==> src/rtl/pe_pkg.sv <==
// pe_pkg: shared PE constants, operator opcodes and the issue instruction payload.
//   DATA_L             operand / result width
//   OPCODE_L           operator opcode width
//   PRECISION_CONFIG_L operator precision field width (wired by the parent)
//   INSTR_ADDR_L       register address container width inside pe_instr_t
package pe_pkg;

  localparam int unsigned DATA_L             = 32;
  localparam int unsigned OPCODE_L           = 3;
  localparam int unsigned PRECISION_CONFIG_L = 2;

  // Wide enough for any register file up to 256 entries; narrower files zero-extend.
  localparam int unsigned INSTR_ADDR_L = 8;

  typedef enum logic [OPCODE_L-1:0] {
    OP_SUM  = 3'd0,
    OP_PROD = 3'd1,
    OP_PASS = 3'd2,
    OP_MAX  = 3'd3,
    OP_MIN  = 3'd4
  } pe_opcode_e;

  // Opcode is kept as raw bits so unrecognised encodings pass through untouched.
  typedef struct packed {
    logic [OPCODE_L-1:0]     opcode;
    logic [INSTR_ADDR_L-1:0] src0;
    logic [INSTR_ADDR_L-1:0] src1;
    logic [INSTR_ADDR_L-1:0] dst;
    logic                    store;
  } pe_instr_t;

endpackage

==> src/rtl/pe_regfile.sv <==
// pe_regfile: REG_N x DATA_L operand registers.
//   clk_i, rst_i          clock, synchronous active-high reset (clears every entry)
//   rd0_*/rd1_*           two asynchronous read ports
//   ld_we_i/addr/data     external load write port
//   wb_we_i/addr/data     writeback write port
module pe_regfile
  import pe_pkg::*;
#(
  parameter int unsigned REG_N      = 16,
  parameter int unsigned REG_ADDR_L = $clog2(REG_N)
) (
  input  logic                  clk_i,
  input  logic                  rst_i,
  input  logic [REG_ADDR_L-1:0] rd0_addr_i,
  output logic [DATA_L-1:0]     rd0_data_o,
  input  logic [REG_ADDR_L-1:0] rd1_addr_i,
  output logic [DATA_L-1:0]     rd1_data_o,
  input  logic                  ld_we_i,
  input  logic [REG_ADDR_L-1:0] ld_addr_i,
  input  logic [DATA_L-1:0]     ld_data_i,
  input  logic                  wb_we_i,
  input  logic [REG_ADDR_L-1:0] wb_addr_i,
  input  logic [DATA_L-1:0]     wb_data_i
);

  logic [DATA_L-1:0] mem_q [REG_N];
  logic [DATA_L-1:0] mem_d [REG_N];

  // Write merge; the issue controller never enables both ports together, WB wins if it did.
  always_comb begin
    mem_d = mem_q;
    if (ld_we_i) begin
      mem_d[ld_addr_i] = ld_data_i;
    end
    if (wb_we_i) begin
      mem_d[wb_addr_i] = wb_data_i;
    end
  end

  always_ff @(posedge clk_i) begin
    if (rst_i) begin
      mem_q <= '{default: '0};
    end else begin
      mem_q <= mem_d;
    end
  end

  assign rd0_data_o = mem_q[rd0_addr_i];
  assign rd1_data_o = mem_q[rd1_addr_i];

endmodule

==> src/rtl/pe_issue_ctrl.sv <==
// pe_issue_ctrl: two-stage (EX, WB) issue pipeline in front of a combinational PE operator.
//   clk_i, rst_i            clock, synchronous active-high reset
//   instr_*                 instruction valid/ready handshake and fields
//   ld_*                    external register load, accepted only with an empty pipeline
//   op_in_0_o/op_in_1_o/op_opcode_o, op_out_i   operator drive and its combinational result
//   res_*                   result stream for instructions marked store
//   busy_o                  EX or WB holds an instruction
// The handshake outputs and the gated reset view are combinational from state and inputs.
module pe_issue_ctrl
  import pe_pkg::*;
#(
  parameter int unsigned REG_N      = 16,
  parameter int unsigned REG_ADDR_L = $clog2(REG_N)
) (
  input  logic                  clk_i,
  input  logic                  rst_i,
  input  logic                  instr_vld_i,
  output logic                  instr_rdy_o,
  input  logic [OPCODE_L-1:0]   instr_opcode_i,
  input  logic [REG_ADDR_L-1:0] instr_src0_i,
  input  logic [REG_ADDR_L-1:0] instr_src1_i,
  input  logic [REG_ADDR_L-1:0] instr_dst_i,
  input  logic                  instr_store_i,
  input  logic                  ld_vld_i,
  output logic                  ld_rdy_o,
  input  logic [REG_ADDR_L-1:0] ld_addr_i,
  input  logic [DATA_L-1:0]     ld_data_i,
  output logic [DATA_L-1:0]     op_in_0_o,
  output logic [DATA_L-1:0]     op_in_1_o,
  output logic [OPCODE_L-1:0]   op_opcode_o,
  input  logic [DATA_L-1:0]     op_out_i,
  output logic                  res_vld_o,
  input  logic                  res_rdy_i,
  output logic [DATA_L-1:0]     res_data_o,
  output logic [REG_ADDR_L-1:0] res_dst_o,
  output logic                  busy_o
);

  // EX stage
  logic      ex_vld_q, ex_vld_d;
  pe_instr_t ex_instr_q, ex_instr_d;

  // WB stage
  logic                  wb_vld_q, wb_vld_d;
  logic                  wb_store_q, wb_store_d;
  logic [DATA_L-1:0]     wb_data_q, wb_data_d;
  logic [REG_ADDR_L-1:0] wb_dst_q, wb_dst_d;

  logic                  stall_c;
  logic                  accept_c;
  logic                  retire_c;
  logic                  ld_we_c;
  pe_instr_t             instr_c;
  logic [REG_ADDR_L-1:0] ex_src0_c, ex_src1_c, ex_dst_c;
  logic [DATA_L-1:0]     rf_rd0_c, rf_rd1_c;
  logic [DATA_L-1:0]     opnd0_c, opnd1_c;
  logic                  unused_addr_hi_c;

  // Handshake control: only a store result blocked by the sink can stall the pipe.
  assign stall_c     = wb_vld_q && wb_store_q && !res_rdy_i;
  assign instr_rdy_o = !rst_i && !stall_c;
  assign accept_c    = instr_vld_i && instr_rdy_o;
  assign retire_c    = !rst_i && wb_vld_q && !stall_c;
  assign ld_rdy_o    = !rst_i && !ex_vld_q && !wb_vld_q && !instr_vld_i;
  assign ld_we_c     = ld_vld_i && ld_rdy_o;

  // Pack the offered instruction into the shared payload format.
  always_comb begin
    instr_c        = '0;
    instr_c.opcode = instr_opcode_i;
    instr_c.src0   = INSTR_ADDR_L'(instr_src0_i);
    instr_c.src1   = INSTR_ADDR_L'(instr_src1_i);
    instr_c.dst    = INSTR_ADDR_L'(instr_dst_i);
    instr_c.store  = instr_store_i;
  end

  assign ex_src0_c = REG_ADDR_L'(ex_instr_q.src0);
  assign ex_src1_c = REG_ADDR_L'(ex_instr_q.src1);
  assign ex_dst_c  = REG_ADDR_L'(ex_instr_q.dst);

  // Container bits above REG_ADDR_L are always zero.
  assign unused_addr_hi_c = ^{ex_instr_q.src0 >> REG_ADDR_L,
                              ex_instr_q.src1 >> REG_ADDR_L,
                              ex_instr_q.dst  >> REG_ADDR_L};

  pe_regfile #(
    .REG_N      (REG_N),
    .REG_ADDR_L (REG_ADDR_L)
  ) u_regfile (
    .clk_i      (clk_i),
    .rst_i      (rst_i),
    .rd0_addr_i (ex_src0_c),
    .rd0_data_o (rf_rd0_c),
    .rd1_addr_i (ex_src1_c),
    .rd1_data_o (rf_rd1_c),
    .ld_we_i    (ld_we_c),
    .ld_addr_i  (ld_addr_i),
    .ld_data_i  (ld_data_i),
    .wb_we_i    (retire_c),
    .wb_addr_i  (wb_dst_q),
    .wb_data_i  (wb_data_q)
  );

  // WB holds the only result not yet in the register file, so it is the only bypass source.
  assign opnd0_c = (wb_vld_q && (wb_dst_q == ex_src0_c)) ? wb_data_q : rf_rd0_c;
  assign opnd1_c = (wb_vld_q && (wb_dst_q == ex_src1_c)) ? wb_data_q : rf_rd1_c;

  // Operator drive: quiet zeros whenever EX is empty or in reset.
  always_comb begin
    op_in_0_o   = '0;
    op_in_1_o   = '0;
    op_opcode_o = '0;
    if (ex_vld_q && !rst_i) begin
      op_in_0_o   = opnd0_c;
      op_in_1_o   = opnd1_c;
      op_opcode_o = ex_instr_q.opcode;
    end
  end

  // Pipeline advance; both stages freeze together on a stall.
  always_comb begin
    ex_vld_d   = ex_vld_q;
    ex_instr_d = ex_instr_q;
    wb_vld_d   = wb_vld_q;
    wb_store_d = wb_store_q;
    wb_data_d  = wb_data_q;
    wb_dst_d   = wb_dst_q;
    if (!stall_c) begin
      ex_vld_d = accept_c;
      if (accept_c) begin
        ex_instr_d = instr_c;
      end
      wb_vld_d = ex_vld_q;
      if (ex_vld_q) begin
        wb_data_d  = op_out_i;
        wb_dst_d   = ex_dst_c;
        wb_store_d = ex_instr_q.store;
      end
    end
  end

  always_ff @(posedge clk_i) begin
    if (rst_i) begin
      ex_vld_q   <= 1'b0;
      ex_instr_q <= '0;
      wb_vld_q   <= 1'b0;
      wb_store_q <= 1'b0;
      wb_data_q  <= '0;
      wb_dst_q   <= '0;
    end else begin
      ex_vld_q   <= ex_vld_d;
      ex_instr_q <= ex_instr_d;
      wb_vld_q   <= wb_vld_d;
      wb_store_q <= wb_store_d;
      wb_data_q  <= wb_data_d;
      wb_dst_q   <= wb_dst_d;
    end
  end

  // Result stream is a direct view of WB, forced quiet while reset is held.
  assign res_vld_o  = !rst_i && wb_vld_q && wb_store_q;
  assign res_data_o = rst_i ? '0 : wb_data_q;
  assign res_dst_o  = rst_i ? '0 : wb_dst_q;
  assign busy_o     = !rst_i && (ex_vld_q || wb_vld_q);

endmodule

==> config.mk <==
export PLATFORM = ihp-sg13g2
export DESIGN_NAME = pe_issue_ctrl
export DESIGN_NICKNAME = d
export VERILOG_FILES = /design/src/rtl/pe_pkg.sv /design/src/rtl/pe_regfile.sv /design/src/rtl/pe_issue_ctrl.sv
export SDC_FILE = /design/constraint.sdc
export NUM_CORES = 2
export LEC_CHECK = 0
export CAP_MARGIN = 20
export CORE_MARGIN = 20
export CORE_UTILIZATION = 34
export DETAILED_ROUTE_END_ITERATION = 12
export DONT_BUFFER_PORTS = 1
export PLACE_DENSITY = 0.49
export RECOVER_POWER = 50
export SYNTH_ARGS = -nofsm -noshare
export SYNTH_HDL_FRONTEND = slang
export SYNTH_SLANG_ARGS = --single-unit
==> constraint.sdc <==
create_clock -name clk_i -period 1.59 [get_ports clk_i]
set_input_delay 0.2385 -clock clk_i [delete_from_list [all_inputs] [get_ports clk_i]]
set_output_delay 0.2385 -clock clk_i [all_outputs]
set_load 0.05 [all_outputs]
## Yosys cells after proc, flatten, opt, wreduce, memory -nomap -nowiden

Index checks and enable logic that the tools add are counted.

| storage, ports and cells | value |
|---|---|
| input bits | 89 |
| output and inout port bits | 107 |
| word-level logic and storage cells | 86 |
| bits in registers | 567 |

| cells by class | value |
|---|---|
| bitwise gates (word level) | 5 |
| reductions and logical operators | 26 |
| magnitude comparators | 6 |
| equality and inequality tests | 2 |
| mux-type cells | 21 |

Operator list:

| kind | number |
|---|---|
| $bwmux W512 | 2 |
| $mux W512 | 2 |
| $mux W32 | 11 |
| $bmux W32 S4 | 2 |
| $demux W32 S4 | 2 |
| $ge A5 B5 Y1 const B | 4 |
| $not A4 Y5 | 4 |
| $logic_and A1 B1 Y1 | 17 |
| $lt A5 B1 Y1 const B | 2 |
| $eq A4 B4 Y1 | 2 |
| $logic_not A1 Y1 | 6 |
| $mux W4 | 1 |
| $reduce_and A2 Y1 | 2 |
| $mux W3 | 1 |
| $logic_or A1 B1 Y1 | 1 |
| $not A1 Y1 | 1 |

## Logic depth before layout (Yosys ltp)

| depth | value |
|---|---|
| depth in word-level cells | 9 |
| mapped depth | 10 |
| mapped depth without buffers | 5 |

## Hierarchy

Synthesis repeated with hierarchy kept, for this count alone.

| unflattened totals | value |
|---|---|
| cell total of the unflattened synthesis | 4171 |
| area, all modules | 71752.8 µm² |

Modules (own cells, without submodules):

| module | sequential area each (µm²) | instances | area an instance (µm²) | cells each |
|---|---|---|---|---|
| pe_regfile | 25082.3 | 1 | 64611.4 | 3701 |
| pe_issue_ctrl | 2694.4 | 1 | 7141.4 | 470 |

## Worst setup path after synthesis

OpenSTA, ideal clock, no wires.

| timing path | value |
|---|---|
| kind | reg-to-output |
| start | reg ex_instr_q[18] (netlist bit) |
| end | out op_in_0_o[14] |
| data required time | 1.351 ns |
| buffers on the path | 3 |
| stages on the path, launching flop included | 8 |
| slack | 0.043 ns |
| data arrival time | 1.308 ns |
| path through | dfrbpq_1 buf_2 buf_4 buf_4 mux4_1 a22oi_1 and2_1 o21ai_1 |

| between the ends | value |
|---|---|
| word-level cells in the longest chain between the ends | 6 |
| elaborated cells on any way between the ends | 8 |
| those cells by class | 1 x eq/ne; 5 x mux; 1 x bitwise; 1 x reduce/logical |

RTL lines:

| item | RTL line | source |
|---|---|---|
| start: declaration | pe_issue_ctrl.sv:41 | `pe_instr_t ex_instr_q, ex_instr_d;` |
| start signal: assignment | pe_issue_ctrl.sv:152 | `ex_instr_q <= ex_instr_d;` |
| $not A4 Y5 (not written as such) | pe_regfile.sv:48 | `assign rd0_data_o = mem_q[rd0_addr_i];` |
| $bmux W32 S4 | pe_regfile.sv:48 |  |
| $mux W32 (not written as such) (2 in a row) | pe_regfile.sv:48 |  |
| $mux W32 (*) | pe_issue_ctrl.sv:105 | `assign opnd0_c = (wb_vld_q && (wb_dst_q == ex_src0_c)) ? wb_data_q : rf_rd0_c;` |
| $mux W32 (*) | pe_issue_ctrl.sv:113 | `if (ex_vld_q && !rst_i) begin` |
| end: declaration | pe_issue_ctrl.sv:28 | `output logic [DATA_L-1:0] op_in_0_o,` |

Every way passes the cells marked *; elsewhere a longest branch is shown, timed or not. The select of a mux whose other input is x is not followed.

## Worst setup path in the final report

| timing path | value |
|---|---|
| start | reg ex_instr_q[10] (netlist bit) |
| end | out op_in_1_o[9] |

| between the ends | value |
|---|---|
| word-level cells in the longest chain between the ends | 6 |
| elaborated cells on any way between the ends | 8 |
| those cells by class | 1 x eq/ne; 5 x mux; 1 x bitwise; 1 x reduce/logical |

RTL lines:

| item | RTL line | source |
|---|---|---|
| $not A4 Y5 (not written as such) | pe_regfile.sv:49 | `assign rd1_data_o = mem_q[rd1_addr_i];` |
| $bmux W32 S4 | pe_regfile.sv:49 |  |
| $mux W32 (not written as such) (2 in a row) | pe_regfile.sv:49 |  |
| $mux W32 (*) | pe_issue_ctrl.sv:106 | `assign opnd1_c = (wb_vld_q && (wb_dst_q == ex_src1_c)) ? wb_data_q : rf_rd1_c;` |
| $mux W32 (*) | pe_issue_ctrl.sv:113 |  |
| end: declaration | pe_issue_ctrl.sv:29 | `output logic [DATA_L-1:0] op_in_1_o,` |

Marks and branches as above.

==> results.md <==
* Most frequent cells in the layout: 640 x a22oi_1, 567 x tiehi, 554 x dfrbpq_1, 513 x a221oi_1, 375 x buf_1
* Non-filler instance count after layout at 5,162
* Post-Synthesis Cell Area at 70,710 um2
* Max Slew Vio Count at 0
* Clock latency on the worst-skew pair at 370 ps
* Power density cells at approximately 390 nW/um2
* Sequential share of power at approximately half
* Status: finished with violations
* CP endpoint kind: primary output
* Initial antenna violation count at 3
* Max_cap viols at 0
* Placed insts at 4,828
* Layout cell share with drive strength beyond 1 at a little under a quarter
* DRC at 0
* Core area at slightly above 200,000 um2
* HP Start: rst_i
* Yosys top cell area share at 39.30%
* Sw frac at 19.15%
* Period utilization at 118.9%
* CP max stage delay at about 190 ps
* IO buf count at 0
* Die span in x at between 400 and 500 um
* CTS Buf Count at between 80 and 90
* Num rows at about 120
* # Taps at 0
* Kind of critical path: register to primary output
* Gate power share at about an eighth
* Placer Congestion at around 0.5
* Worst EP required at roughly 1400 ps
* Seq/Total Area, Yosys at around two fifths
* Max Fclk at between 500 and 600 MHz
* Worst reg2reg path depth at 8
* VDD IR max at 27.76 mV
* Synth Warn # at 1
* Setup Viol. Count Final at around 120
* Unrepaired setup endpoints after global routing: true
* Chip height at roughly 500 um
* Initial core utilization at about a third
* Crit path from: ex_instr_q[10]
* Worst-Margin Slew at slightly above 500 ps
* Max Buffers Root-to-Sink at 3
* Via/cell ratio at between 7 and 8
* Area leader, netlist: dfrbpq_1
* Tightest Hold Check Type: primary input to register
* Hold Path End: u_regfile.mem_q[115]
* Most used cell, CP: buf_16
* FF+latch count, synth at approximately 570
* Hold slack at 11.26 ps
* CP max stage cell: dfrbpq_2
* First-pass GRT wire length at 359,600 um
* Synth Area per Inst at approximately 18 um2
* Vias in the first global route at around 39,000
* Reg2reg end: wb_data_q[19]
* Util after Layout at 47.83%
* Cell-internal power at just over 30 mW
* Critical path data arrival time at between 1500 and 2000 ps
* Sw power at 7.354 mW
* DR WL/cell at 51.67 um
* Final WS setup at -301.1 ps
* Wl on Metal2 at 121,000 um
* Failing checks: fanout limit, setup timing
* Clock edge transition at the registers on the reported setup and hold paths at 30 ps
* Gr usage total at 13.42%
* Sink Count at between 500 and 600
* CP Cell Sequence: xor2_1 > nor4_2 > buf_2 > a21o_1 > buf_16 > buf_16 > buf_16 > buf_16 > o21ai_1 > buf_4
* Area of the die at between 200,000 and 250,000 um2
* CTS tree: done
* I/O Pins at 196
* H-Tree Depth at 4
* Number of cells produced by synthesis at 3,868
* Synth-to-layout area growth at 38.61%
* Clock Power Share at a little over a third
* Final ANT Viol Nets at 0
* Worst Hold Path Cells at 1
* Max-fanout violation count at 8
* Drt pass-1 iters at 7
* Period minus WS final at 1891 ps
* Crit start category: register
* Nets@finish at around 5,200
* Grt ovf at 0
* Largest net degree at the start of global routing at 609
* Top post-synthesis cells by area: dfrbpq_1 39%, mux4_1 14%, a221oi_1 11%
* Metal3 wire len at around 120,000 um
* Leak at roughly 7600 nW
* Slew Limit Headroom at 79.31%
* Drt initial violations at 3,792
* Drt total wl at 266,700 um
* Max FO, Critical Path at 8
* Final hold violations at 0
* Skew final at between 15 and 20 ps
* Root Buffer: buf_16
* Dpl hpwl at 199,500 um
* FF-to-FF setup slack at -150 ps
* Vias post-DR at around 40,000
* Metal4 wire length at 20,270 um
* Most common cell after layout, fill and taps aside: a22oi_1
* Reg2reg start: wb_vld_q
* Count of different cell masters after synthesis at 33
==> kinds of logic after synthesis <==
family          Yosys count  share of synthesized area, %
other cells               1                       0.01027
compound gates         1449                         24.17
simple gates            832                         9.832
mux                     272                         14.21
buf+inv                 739                         12.32
flops                   567                         39.30
xor+xnor                  8                        0.1643
==> synthesized netlist by cell type <==
master      n
and2_1    202
o21ai_1   256
mux4_1    256
buf_16     24
nand3b_1    4
nor2b_1    63
dfrbpq_1  567
nor4_2     12
or2_1       2
and3_2      1
nor4_1      2
xor2_1      8
buf_1     252
inv_2       1
inv_1       9
tiehi       1
nor2_1    140
a21o_1      2
nor3_1      1
nand2_2     1
a21oi_1    38
buf_4     119
nand2_1   318
a221oi_1  513
buf_2     266
mux2_1     16
inv_4       1
nand3_1    64
nand4_1    10
buf_8      67
or4_1       7
a22oi_1   640
nand2b_1    5
==> critical path: cells and delay by family (launching register included) <==
family / cells / cell delay [ps]
and+or+nand+nor: 1 / 170
buffers and inverters: 6 / 570
AOI/OAI and AO/OA: 2 / 230
DFF: 1 / 190
xor gates and xnor gates: 1 / 120
==> cell type report <==
type	instances	area [um2]
fillers	11433	106900
multi-input cells	2561	34630
flip-flops and latches	567	27800
repair buffers	1350	26930
clock buffers	97	4400
tie cells	567	4115
inverters	11	78.02
diodes	8	43.55
clock inverters	1	5.443
==> worst max path at each step <==
stage / endpoint / slack (ps) / depth (start not counted)
2_1_floorplan: op_in_0_o[14] / 40 / 7
3_3_place_gp: u_regfile.mem_q[473] / -930 / 9
3_5_place_dp: u_regfile.mem_q[473] / -1140 / 9
6_report: op_in_1_o[9] / -300 / 10
4_1_cts: op_in_1_o[30] / -450 / 8
5_1_grt: op_in_1_o[26] / -480 / 9
==> power by group through the flow <==
stage,Sequential [mW],Combinational [mW],Clock (mW)
4_1_cts,19.7,4.57,13.8
2_1_floorplan,19.7,2.66,0
6_report,19.7,4.90,13.8
3_5_place_dp,19.8,4.03,0
3_3_place_gp,19.8,4.02,0
5_1_grt,19.7,5.09,14.3
==> metal layers <==
layer   vias to the layer above  track usage (%)  part of all wire, %
Metal5                        -          0.08400                 0.44
Metal4                       68           0.9061                  7.6
Metal3                     2292            22.85                   47
Metal2                    19529            30.55                   45
Metal1                    17948                -                    -
==> registers in the layout, indices dropped and copies added, names as in the netlist <==
register,flops
u_regfile.mem_q,512
wb_data_q,32
ex_instr_q,12
ex_dst_c,4
wb_dst_q,4
ex_vld_q,1
wb_store_q,1
wb_vld_q,1
==> through the flow <==
step           setup WS [ps]  power (mW)  cell area [um2]  setup TNS, ps
6_report              -301.1       38.39            98000         -17630
5_1_grt               -482.2       39.11            97960         -62100
4_1_cts               -454.7       38.04            94900        -212140
3_5_place_dp           -1143       23.85            83370        -479260
3_3_place_gp          -931.8       23.84            83320        -365800
2_1_floorplan          43.38       22.36            74810              0
==> what timing repair did <==
action / CTS / global route
endpoints found under the hold margin: 50 / 15
pin swaps: 637 / 196
resized for setup: 537 / 224
hold buffers: 51 / 2
endpoints found under the setup margin: 580 / 599
cloned: 0 / 5
setup buffers: 112 / 91
Power figures use the tool's default switching activity.
